==> src/rtl/pmod_keyb_pkg.sv <==
// pmod_keyb_pkg: shared constants and types for the PMOD matrix keyboard
// scanner and its debounced key map.
package pmod_keyb_pkg;

  localparam int NUM_ROWS = 8;
  localparam int NUM_COLS = 7;
  localparam int NUM_KEYS = NUM_ROWS * NUM_COLS;

  typedef enum logic [1:0] {
    SELECT,
    LOAD,
    SHIFT,
    NEXT
  } scan_state_e;

  // Key map indexed r*NUM_COLS+c, 0 = pressed.
  typedef logic [NUM_KEYS-1:0] keymap_t;

  // A low row strobe pulls its columns onto the shared column lines.
  function automatic logic [NUM_COLS-1:0] col_resp(
    input keymap_t             m,
    input logic [NUM_ROWS-1:0] rows
  );
    logic [NUM_COLS-1:0] acc;
    acc = '1;
    for (int r = 0; r < NUM_ROWS; r++) begin
      if (!rows[r]) acc = acc & m[r*NUM_COLS +: NUM_COLS];
    end
    return acc;
  endfunction

endpackage

==> src/rtl/keyb_debounce_map.sv <==
// keyb_debounce_map: two-frame agreement filter over the raw key map,
// plus the any-key flag.
module keyb_debounce_map
  import pmod_keyb_pkg::*;
(
  input  logic    CLK25,
  input  logic    reset_n_i,
  input  logic    update,
  input  keymap_t raw,
  output keymap_t stable,
  output logic    key_any
);

  keymap_t prev_q;
  keymap_t stable_q;
  keymap_t stable_d;
  keymap_t agree;
  logic    key_any_q;

  assign agree = ~(raw ^ prev_q);

  always_comb begin
    stable_d = stable_q;
    if (update) stable_d = (raw & agree) | (stable_q & ~agree);
  end

  always_ff @(posedge CLK25 or negedge reset_n_i) begin
    if (!reset_n_i) begin
      prev_q    <= '1;
      stable_q  <= '1;
      key_any_q <= 1'b0;
    end else begin
      stable_q  <= stable_d;
      key_any_q <= ~&stable_d;
      if (update) prev_q <= raw;
    end
  end

  assign stable  = stable_q;
  assign key_any = key_any_q;

endmodule

==> src/rtl/pmod_keyb_scanner.sv <==
// pmod_keyb_scanner: scans an 8x7 PMOD membrane via 74HC138/74HC165 and
// answers the core's active-low row strobes from a debounced key map.
module pmod_keyb_scanner
  import pmod_keyb_pkg::*;
#(
  parameter int CLK_DIV      = 25,
  parameter int SETTLE_TICKS = 4
) (
  input  logic                CLK25,
  input  logic                reset_n_i,
  input  logic [NUM_ROWS-1:0] keyb_row_i,
  output logic [NUM_COLS-1:0] keyb_col_o,
  output logic [2:0]          row_sel_o,
  output logic                sr_load_n_o,
  output logic                sr_clk_o,
  input  logic                sr_data_i,
  output logic                scan_done_o,
  output logic                key_any_o
);

  localparam logic [7:0] DIV_LAST    = 8'(CLK_DIV - 1);
  localparam logic [3:0] SETTLE_LAST = 4'(SETTLE_TICKS - 1);

  scan_state_e state_q, state_d;
  logic [7:0]  div_q;
  logic        tick_q;
  logic [2:0]  row_q, row_d;
  logic [3:0]  set_q, set_d;
  logic [2:0]  bit_q, bit_d;
  logic        ph_q, ph_d;
  logic        load_n_q, load_n_d;
  logic        sr_clk_q, sr_clk_d;
  keymap_t     raw_q, raw_d;
  logic        frame_end;
  logic        done_q;
  logic [NUM_COLS-1:0] col_q;
  logic [5:0]  idx;
  keymap_t     stable;

  assign idx = 6'(row_q) * 6'd7 + 6'(bit_q);

  always_comb begin
    state_d   = state_q;
    row_d     = row_q;
    set_d     = set_q;
    bit_d     = bit_q;
    ph_d      = ph_q;
    load_n_d  = load_n_q;
    sr_clk_d  = sr_clk_q;
    raw_d     = raw_q;
    frame_end = 1'b0;
    if (tick_q) begin
      unique case (state_q)
        SELECT: begin
          if (set_q == SETTLE_LAST) begin
            set_d    = '0;
            load_n_d = 1'b0;
            state_d  = LOAD;
          end else begin
            set_d = set_q + 4'd1;
          end
        end
        LOAD: begin
          load_n_d = 1'b1;
          bit_d    = 3'd6;
          ph_d     = 1'b0;
          state_d  = SHIFT;
        end
        SHIFT: begin
          if (!ph_q) begin
            raw_d[idx] = sr_data_i;
            sr_clk_d   = 1'b0;
            ph_d       = 1'b1;
          end else begin
            sr_clk_d = 1'b1;
            ph_d     = 1'b0;
            if (bit_q == 3'd0) state_d = NEXT;
            else bit_d = bit_q - 3'd1;
          end
        end
        NEXT: begin
          sr_clk_d  = 1'b0;
          row_d     = row_q + 3'd1;
          frame_end = (row_q == 3'd7);
          state_d   = SELECT;
        end
        default: state_d = SELECT;
      endcase
    end
  end

  always_ff @(posedge CLK25 or negedge reset_n_i) begin
    if (!reset_n_i) begin
      div_q    <= '0;
      tick_q   <= 1'b0;
      state_q  <= SELECT;
      row_q    <= '0;
      set_q    <= '0;
      bit_q    <= '0;
      ph_q     <= 1'b0;
      load_n_q <= 1'b1;
      sr_clk_q <= 1'b0;
      raw_q    <= '1;
      done_q   <= 1'b0;
      col_q    <= '1;
    end else begin
      div_q    <= (div_q == DIV_LAST) ? 8'd0 : div_q + 8'd1;
      tick_q   <= (div_q == DIV_LAST);
      state_q  <= state_d;
      row_q    <= row_d;
      set_q    <= set_d;
      bit_q    <= bit_d;
      ph_q     <= ph_d;
      load_n_q <= load_n_d;
      sr_clk_q <= sr_clk_d;
      raw_q    <= raw_d;
      done_q   <= frame_end;
      col_q    <= col_resp(stable, keyb_row_i);
    end
  end

  keyb_debounce_map u_dbnc (
    .CLK25     (CLK25),
    .reset_n_i (reset_n_i),
    .update    (frame_end),
    .raw       (raw_q),
    .stable    (stable),
    .key_any   (key_any_o)
  );

  assign keyb_col_o  = col_q;
  assign row_sel_o   = row_q;
  assign sr_load_n_o = load_n_q;
  assign sr_clk_o    = sr_clk_q;
  assign scan_done_o = done_q;

endmodule
==> config.mk <==
export PLATFORM = asap7
export DESIGN_NAME = pmod_keyb_scanner
export DESIGN_NICKNAME = d
export VERILOG_FILES = /design/src/rtl/pmod_keyb_pkg.sv /design/src/rtl/keyb_debounce_map.sv /design/src/rtl/pmod_keyb_scanner.sv
export SDC_FILE = /design/constraint.sdc
export NUM_CORES = 1
export LEC_CHECK = 0
export CAP_MARGIN = 15
export CORE_ASPECT_RATIO = 0.7
export CORE_MARGIN = 2
export CORE_UTILIZATION = 31
export CORNER = WC
export DETAILED_ROUTE_END_ITERATION = 8
export DONT_BUFFER_PORTS = 1
export GPL_TIMING_DRIVEN = 0
export SETUP_SLACK_MARGIN = 20.0
export SYNTH_ARGS = -nofsm -noshare
export SYNTH_HDL_FRONTEND = slang
export SYNTH_SLANG_ARGS = --single-unit
==> constraint.sdc <==
# times in ps, capacitances in fF
create_clock -name CLK25 -period 770 [get_ports CLK25]
set_input_delay 38.5 -clock CLK25 [delete_from_list [all_inputs] [get_ports CLK25]]
set_output_delay 38.5 -clock CLK25 [all_outputs]
set_load 2 [all_outputs]
## Word level (Yosys, flattened, before mapping)

Cells that the tools add are included.

| storage, ports and cells | value |
|---|---|
| register bits after elaboration | 201 |
| input port bits | 11 |
| output and inout bits | 14 |
| logic and storage cells | 92 |

| cells by class | value |
|---|---|
| add/subtract/negate cells | 5 |
| multiply operators | 1 |
| order comparisons | 2 |
| eq/ne operators | 10 |
| mux-type cells | 29 |
| bitwise gates (word level) | 14 |
| reductions and logical operators | 16 |

Operator list:

| operator | number |
|---|---|
| $and 56x56->56 | 2 |
| $not 56->56 | 2 |
| $bwmux 56 | 1 |
| $mux 56 | 1 |
| $mux 7 | 8 |
| $or 56x56->56 | 1 |
| $reduce_and 56->1 | 1 |
| $xor 56x56->56 | 1 |
| $and 7x7->7 | 7 |
| $add 8x1->8 const B | 1 |
| $eq 8x5->1 const B | 1 |
| $mux 8 | 1 |
| $ne 2x2->1 const B | 4 |
| $pmux 2 s4 | 1 |
| $reduce_and 2->1 | 4 |
| $reduce_and 4->1 | 2 |
| $lt 6x7->1 const B | 1 |
| $add 6x3->6 | 1 |
| $demux 1 s6 | 1 |
| $ge 6x1->1 const B | 1 |
| $mul 3x3->6 const B | 1 |
| $mux 1 | 6 |
| $mux 2 | 3 |
| $mux 3 | 2 |
| 17 further kinds | 23 |

## Depth between registers and ports, before layout

Gate-level depths: netlist (run 1).

| logic depth | value |
|---|---|
| depth in word-level cells | 15 |
| mapped depth | 13 |

## By module

Synthesis (run 1) repeated with hierarchy kept, for this count alone.

| second synthesis, totals | value |
|---|---|
| cells, all modules | 1052 |
| area total of the unflattened synthesis | 155.539 µm² |

By module, submodules not included:

| module | times used | cells each | area each (µm²) |
|---|---|---|---|
| keyb_debounce_map | 1 | 506 | 79.432 |
| pmod_keyb_scanner | 1 | 546 | 76.108 |

## Least setup slack after synthesis (run 1)

No wires, ideal clock.

| timing path | value |
|---|---|
| path kind | reg2reg |
| start point | register row_q[1] (netlist: row_sel_o[1]) |
| end point | register raw_q[18] |
| library setup time | 33.5 ps |
| data arrival time | 781.2 ps |
| data required time | 736.5 ps |
| path slack | -44.7 ps |
| stages on the path, launching flop included | 13 |
| buffers on the path | 2 |
| cells stage by stage | DFFASRHQNx1 BUFx3 INVx1 FAx1 XOR2x2 XNOR2x2 OR2x2 FAx1 INVx1 AND3x1 BUFx2 AND3x1 OR2x2 |

| on the way | value |
|---|---|
| longest elaborated chain between the ends | 7 |
| elaborated cells on any way between the ends | 8 |

RTL lines:

| item | RTL line | RTL |
|---|---|---|
| from (decl) | pmod_keyb_scanner.sv:27 | `logic [2:0] row_q, row_d;` |
| from (signal assigned) | pmod_keyb_scanner.sv:110 | `row_q <= row_d;` |
| $mul 3x3->6 (*) | pmod_keyb_scanner.sv:40 | `assign idx = 6'(row_q) * 6'd7 + 6'(bit_q);` |
| $add 6x3->6 (*) | pmod_keyb_scanner.sv:40 |  |
| $lt 6x7->1 (implied by the code) / $ge 6x1->1 (equally long branches) | pmod_keyb_scanner.sv:71 | `raw_d[idx] = sr_data_i;` |
| $logic_and 1x1->1 (implied by the code) | pmod_keyb_scanner.sv:71 |  |
| $mux 1 (implied by the code) | pmod_keyb_scanner.sv:71 |  |
| $demux 1 s6 (*) | pmod_keyb_scanner.sv:71 |  |
| $bwmux 56 (*) | pmod_keyb_scanner.sv:71 |  |
| to (signal assigned) | pmod_keyb_scanner.sv:116 | `raw_q <= raw_d;` |
| to (decl) | pmod_keyb_scanner.sv:33 | `keymap_t raw_q, raw_d;` |

Mark *: on every way between the ends. The rest lies on a longest branch, timed or not.
A chain may end at the register's enable or synchronous reset.

## Worst setup path after layout (run 1)

| timing path | value |
|---|---|
| start point | register row_q[1] (netlist: row_sel_o[1]) |
| end point | register raw_q[55] |

Same word-level chain as after synthesis.

==> results of run 1 <==
[cell families after synthesis]
| logic type | share of synthesized area |
|---|---|
| flip-flops | 0.511 |
| XOR/XNOR | 0.0194 |
| AND/OR/NAND/NOR | 0.187 |
| buffers and inverters | 0.0516 |
| adder cells (fa/ha/maj) | 0.00411 |
| AO/OA/AOI/OAI | 0.226 |
| other | 0.000293 |
[flip-flops by register name, summed over array words and instances (netlist names), 2 cells and up]
signal         flops
keyb_col_o         7
raw_q             56
set_q              4
bit_q              3
state_q            2
div_q              8
u_dbnc.prev_q     56
u_dbnc.stable     56
row_sel_o          3
[layout make-up]
cell class / instances / area share
flip-flops and latches: 201 / 0.441
multi-input cells: 601 / 0.379
tie cells: 201 / 0.0508
plain buffers: 52 / 0.0291
well taps: 168 / 0.0283
clock buffers: 19 / 0.0266
repair buffers: 33 / 0.0232
inverters: 76 / 0.0201
clock inverters: 1 / 0.00202
[layer usage]
metal,global-route usage,vias to the layer above,part of all wire
M1,-,3509,-
M2,0.176,5990,0.44
M3,0.109,676,0.43
M4,0.0201,36,0.12
M5,0.00537,0,0.010
M6,0,0,0
M7,0,-,0
[critical path: stages, from the launching register on]
cell and delay [ps]:
DFFASRHQNx1 88, BUFx6f 34, INVx5 14, FAx1 85, XOR2x2 65, XNOR2x2 59, OR2x2 41, FAx1 82
BUFx3 46, BUFx6f 29, OR3x2 67, BUFx6f 39, OAI21x1 17, AND2x2 31
[layout by cell type (no fill, tap or decap), types with 2 or more instances in the layout]
| cell type | n |
|---|---|
| AND3x4 | 3 |
| AOI21x1 | 88 |
| AO21x1 | 21 |
| TIEHIx1 | 201 |
| AND2x2 | 74 |
| AND4x1 | 8 |
| BUFx12f | 2 |
| BUFx16f | 10 |
| NAND2x1 | 29 |
| AO32x1 | 2 |
| DFFASRHQNx1 | 201 |
| BUFx6f | 13 |
| OAI22x1 | 27 |
| OA21x2 | 70 |
| XOR2x2 | 8 |
| OR2x2 | 38 |
| NOR3x1 | 16 |
| INVx1 | 72 |
| NOR2x1 | 14 |
| XNOR2x2 | 10 |
| BUFx24 | 3 |
| OR4x1 | 16 |
| BUFx3 | 13 |
| AND3x2 | 3 |
| INVx5 | 2 |
| BUFx8 | 6 |
| OAI21x1 | 17 |
| AO221x1 | 14 |
| AO22x1 | 14 |
| AND3x1 | 54 |
| OA22x2 | 19 |
| INVx2 | 2 |
| OR5x1 | 3 |
| BUFx2 | 53 |
| OR3x1 | 41 |
| AO211x2 | 7 |
| FAx1 | 3 |
[Yosys cell counts]
cell type,instances
DFFASRHQNx1,201
AOI21x1,88
INVx1,75
AND2x2,74
OA21x2,70
AND3x1,60
OR3x1,42
BUFx2,39
OR2x2,38
NAND2x1,29
OAI22x1,27
AO21x1,21
OA22x2,19
OAI21x1,17
NOR3x1,16
OR4x1,16
NOR2x1,15
AO221x1,14
AO22x1,14
XNOR2x2,10
AND4x1,8
XOR2x2,8
AO211x2,7
BUFx3,7
BUFx6f,5
FAx1,3
OR5x1,3
AO32x1,2
BUFx4f,1
INVx5,1
TIEHIx1,1
[report_power, final]
| group | switching (mW) | leakage [nW] | internal [mW] | total [mW] |
|---|---|---|---|---|
| Combinational | 0.0137 | 1520 | 0.00359 | 0.0188 |
| Sequential | 0.00000741 | 365 | 0.132 | 0.132 |
| Clock | 0.0861 | 100 | 0.0978 | 0.184 |
[metrics by stage]
| step | setup slack [ps] | util | cell area, um^2 |
|---|---|---|---|
| 3_3_place_gp | -75.8 | 0.346 | 163 |
| 6_report | 34.7 | 0.366 | 173 |
| 2_1_floorplan | 17.4 | - | 158 |
| 5_1_grt | 3.66 | 0.366 | 173 |
| 4_1_cts | 22.4 | 0.359 | 170 |
| 3_5_place_dp | -84.2 | 0.346 | 163 |
[timing repair]
item	CTS	global route
setup buffers	5	14
endpoints found under the setup margin	56	39
gates cloned	1	1
hold endpoints to repair	213	41
hold buffers	5	4
pin swaps	3	18
[how the worst max path moves through the flow]
stage	to	slack (ps)	cells after the start
final	raw_q[55]	35	13
after global routing	raw_q[55]	4	11
after CTS	raw_q[46]	22	12
after detailed placement	raw_q[35]	-84	10
after global placement	raw_q[38]	-76	10
after floorplan	raw_q[18]	17	11
==> run summary, run 1 <==
status = finished, final reports clean
worst slew pin tran = 148 ps
Critical Path Source Type = flop
Final min period = 735 ps
CTS tree = built
period utilization = 0.955
synth top area cells = DFFASRHQNx1, AOI21x1, OA21x2
vias in the first global route = 8,563
ANT cells = 0
hold crit path type = input port to flop
Initial DRT Pass Iterations = 4
Yosys cell types = 31
Max VDD drop = 1.30 mV
DRC = 0
Pwr Density = 1940 nW/um^2
Slew Limit Headroom = 0.536
post-route insts no fill = 1,352
Yosys top cell by area = DFFASRHQNx1
number of vias per cell = 7.55
total wire length = 3640 um
Crit Path Class = flop to flop
Crit path required time = 851 ps
remaining antenna violation count after routing = 0
Hold Vio Cnt, Final = 0
worst path arrival time = 816 ps
row cnt = 67
Die Wd = 30.2 um
via count = 10,200
fin. max-slew vios = 0
Synth Warn # = 1
Total Die Area = 675 um^2
wire length on M4 = 424 um
Tot GR Track Use = 0.0631
Starting DRT DRC Count = 336
register area = 76.2 um^2
Area growth syn-to-layout = 16.0%
Worst-path clk slew = 25 ps
grt total ovfl = 0
Final Total Pwr = 0.335 mW
first-pass GRT wire length = 5330 um
M3 WL post-DR = 1560 um
Clock Tree Root = BUFx8
H-tree Lvls = 1
Worst Reg2Reg Path Length in Cells = 13
largest net degree at the start of global routing = 202
multi-input logic area = 65.6 um^2
Worst Hold Depth = 3
clock sink count = 201
count of state elements after synthesis = 201
Worst-Skew Late Latency = 115 ps
port bufs = 0
Final Setup Violations = 0
DRT M2 WL = 1620 um
fmax = 1360 MHz
placer congestion estimate = 0.566
FF-to-FF Start = row_sel_o[1]
total CTS buffers = 13
# IOs = 25
TNS Setup = 0 ps
crit path launch = row_sel_o[1]
cells after synthesis = 931
share of post-route cells with drive strength above 1 = 0.290
FF-to-FF End = raw_q[55]
Max-Cap Viols = 0
routed wire length per instance = 2.69 um
Cells after DPL = 1,299
Netlist Area Pre-Place = 149 um^2
Worst Min Path Start = sr_data_i
endpoint class of the critical path = flop
reg-to-reg setup timing slack = 35 ps
unrepaired setup endpoints after global routing = true
die height = 22.3 um
Yosys top cell area share = 0.511
Mean Syn Cell Area = 0.160 um^2
DP HPWL = 2590 um
clock tree buffer depth = 3
CORE AREA = 473 um^2
hold_ws = 6.40 ps
Initial Util = 0.315
sequential area share after synthesis = 0.511
hold-critical path endpoint = raw_q[19]
nets = 1,193
Final Skew = 10.2 ps
Leak = 1980 nW
Fill cells = 2,195
Max FO, Critical Path = 5
Power figures use the tool's default switching activity.
==> run 2, diff against run 1 <==
--- a/config.mk
+++ b/config.mk
@@ -5,6 +5,7 @@
 export SDC_FILE = /design/constraint.sdc
 export NUM_CORES = 1
 export LEC_CHECK = 0
+export ABC_AREA = 1
 export CAP_MARGIN = 15
 export CORE_ASPECT_RATIO = 0.7
 export CORE_MARGIN = 2
==> run 2 against run 1 <==
  * Flip-flop and latch count did not move
  * Global-route usage rose by 0.42 points
  * Utilization fell by 0.84 points
  * Cell area rose by 9.1%
  * Sequential share of layout area fell by 3.7 points
  * Cell count rose by 16%
  * Worst hold slack got worse by 0.56 ps
  * Fmax rose by 2.7%
  * Power rose by 7.1%
  * Register-to-register slack improved by 20 ps
  * Clock skew rose by 0.22 ps
  * Via count rose by 9.7%
  * Critical path type unchanged
==> run summary, run 2 <==
Initial Util = 0.314 (-0.00147)
share of flip-flops with an asynchronous set or reset = 1.00 (unchanged)
commonest non-fill, non-tap cell in the layout = INVx1
Slew Limit Headroom = 0.491 (-0.0455)
Hold Vio Cnt, Final = 0 (unchanged)
reg-to-reg setup timing slack = 54 ps (+20 ps)
most common library cells after synthesis = INVx1, DFFASRHQNx1, NAND2x1, OAI21x1, NOR2x1
Critical Path Source Type = flop
worst path arrival time = 793 ps (-23 ps)
Clock Tree Root = BUFx8
Die Wd = 31.6 um (+4.7%)
cells after synthesis = 1,137 (+22%)
remaining antenna violation count after routing = 0 (unchanged)
worst slew pin tran = 163 ps (+14.5 ps)
share of post-route cells with drive strength above 1 = 0.156 (-0.134)
DRT M2 WL = 1920 um (+18%)
synth top area cells = DFFASRHQNx1, OAI21x1, INVx1
clock tree buffer depth = 3 (unchanged)
port bufs = 0 (unchanged)
ANT cells = 0 (unchanged)
Int Power = 0.257 mW (+10%)
routed wire length per instance = 2.69 um (-0.24%)
Fill cells = 2,438 (+11%)
top-count cell post-synth = INVx1
placer congestion estimate = 0.585 (+3.5%)
CP max stage delay = 100 ps (+12 ps)
via count = 11,200 (+9.7%)
Mean Syn Cell Area = 0.146 um^2 (-9.0%)
Netlist Area Pre-Place = 166 um^2 (+11%)
sequential area share after synthesis = 0.460 (-0.0513)
number of vias per cell = 7.16 (-5.2%)
Compound-Gate Fraction of Synth Area = 0.181 (-0.0447)
Crit Path Class = flop to flop
clock sink count = 201 (unchanged)
clock share of power = 0.513 (-0.036)
row cnt = 71 (+6.0%)
wire length on M4 = 497 um (+17%)
die height = 23.3 um (+4.5%)
DRC = 0 (unchanged)
H-tree Lvls = 1 (unchanged)
DR top layer = M5
Area growth syn-to-layout = 13.9%
fmax = 1400 MHz (+2.7%)
critical-path cell list = INVx2, FAx1, XOR2x2, XOR2x2, NOR2x2, INVx2, FAx1, BUFx3, BUFx3, NOR2x1, AND2x2, BUFx6f, INVx6, OAI21x1, NAND2x1
Synth Warn # = 1 (unchanged)
Pwr Density = 1900 nW/um^2 (-1.8%)
Sw Pwr = 0.100 mW (+0.49%)
most frequent cells in the layout = INVx1, DFFASRHQNx1, TIEHIx1
Combinational Power Share = 0.058 (+0.002)
Starting DRT DRC Count = 279 (-17%)
endpoint class of the critical path = flop
hold crit path type = input port to flop
CORE AREA = 528 um^2 (+12%)
Yosys cell types = 39 (+26%)
net switching fraction of the power = 0.279 (-0.0185)
Max VDD drop = 1.13 mV (-13%)
hold_ws = 5.84 ps (-0.557 ps)
Yosys top cell by area = DFFASRHQNx1
first-pass GRT wire length = 6030 um (+13%)
Final Skew = 10.4 ps (+0.218 ps)
post-route cell area = 189 um^2 (+9.1%)
total wire length = 4200 um (+15%)
M3 WL post-DR = 1720 um (+10%)
count of state elements after synthesis = 201 (unchanged)
Worst-Skew Late Latency = 115 ps (about the same)
period utilization = 0.930 (-0.0254)
Placed Instance Area = 180 um^2 (+10%)
Max FO, Critical Path = 9 (+4)
total CTS buffers = 13 (unchanged)
Tot GR Track Use = 0.0673 (+0.00417)
unrepaired setup endpoints after global routing = false
XOR/XNOR share of the synthesized area = 0.0136 (-0.00581)
largest net degree at the start of global routing = 202 (unchanged)
TNS Setup = 0 ps (unchanged)
DP HPWL = 2950 um (+14%)
fin. max-slew vios = 0 (unchanged)
Synth Flop Type = DFFASRHQNx1
Final Setup Violations = 0 (unchanged)
Final min period = 716 ps (-19.6 ps)
Yosys top cell area share = 0.460 (-0.0513)
Leak = 2060 nW (+4.0%)
vias in the first global route = 9,320 (+8.8%)
largest family of logic cells by synthesized area = simple AND/OR/NAND/NOR gates
Total Die Area = 738 um^2 (+9.4%)
Adder-Cell Fraction of Synth Area = 0.0481 (+0.0440)
Reg power frac = 0.430 (+0.035)
Max-Cap Viols = 0 (unchanged)
nets = 1,394 (+17%)
grt total ovfl = 0 (unchanged)
status = finished, final reports clean
# IOs = 25 (unchanged)
Crit path required time = 847 ps (-3 ps)
CTS tree = built
Crit-path slowest cell = DFFASRHQNx1
Initial DRT Pass Iterations = 4 (unchanged)
Worst-path clk slew = 27 ps (+2 ps)
post-synthesis simple-gate area fraction = 0.211 (+0.0238)
-- run 2: worst max-delay path, delay by kind of cell (launching register included) --
| family | cells | cell delay (ps) |
|---|---|---|
| and+or+nand+nor | 4 | 99 |
| adders and majority gates | 2 | 145 |
| xor gates and xnor gates | 2 | 114 |
| AOI/OAI and AO/OA | 1 | 20 |
| DFF | 1 | 100 |
| buffers and inverters | 6 | 193 |
-- run 2: worst paths after layout --
kind,cells after the start,to,from
min in group asynchronous,4,u_dbnc.stable[46],reset_n_i
worst min register to register,2,u_dbnc.prev_q[25],u_dbnc.prev_q[25]
worst min-delay path,4,keyb_col_o[2],keyb_row_i[3]
worst max register to register,15,raw_q[54],row_sel_o[2]
worst max-delay path,15,raw_q[54],row_sel_o[2]
max in group asynchronous,6,sr_load_n_o,reset_n_i
-- run 2: cells by family after synthesis --
| group | count (synthesis) |
|---|---|
| buffers and inverters | 275 |
| XOR/XNOR | 14 |
| AND/OR/NAND/NOR | 316 |
| AO/OA/AOI/OAI | 271 |
| flip-flops | 201 |
| adder cells (fa/ha/maj) | 59 |
| other | 1 |
-- run 2: area by class of cell --
cell class                      count  area, um^2  area share
Multi-Input combinational cell    660        75.2       0.399
Timing Repair Buffer               28        3.81      0.0202
Sequential cell                   201        76.2       0.404
Clock buffer                       21        4.78      0.0253
Tie cell                          201        8.79      0.0466
Buffer                             44        3.95      0.0209
Inverter                          231        10.7      0.0567
Tap cell                          178        5.19      0.0275
-- run 2: metrics by stage --
step | power, mW | worst slack (ps) | util | instances
CTS | 0.358 | 23.4 | 0.352 | 1548
global route | 0.369 | 21.0 | 0.357 | 1564
global placement | 0.170 | -101 | 0.341 | 1515
floorplan | 0.168 | -5.86 | - | 1337
detailed placement | 0.170 | -107 | 0.341 | 1515
finish | 0.359 | 54.2 | 0.357 | 1564
-- run 2: timing repair --
action	in CTS	in global routing
hold buffers	2	2
hold endpoints to repair	203	81
pin swaps	2	4
setup buffers	10	10
setup endpoints to repair	56	40
gates cloned	0	1
-- run 2: power by group through the flow --
stage                     Combinational (mW)  Sequential [mW]  Clock, mW
after global routing                  0.0221            0.154      0.193
after global placement                0.0117            0.158          0
after detailed placement              0.0117            0.158          0
after CTS                             0.0182            0.154      0.186
final                                 0.0207            0.154      0.184
after floorplan                       0.0102            0.158          0
-- run 2: metal layers --
layer / up-vias / GRT usage
M7: - / 0
M1: 3867 / -
M2: 6590 / 0.187
M6: 0 / 0
M3: 697 / 0.112
M4: 47 / 0.0247
M5: 0 / 0.00771
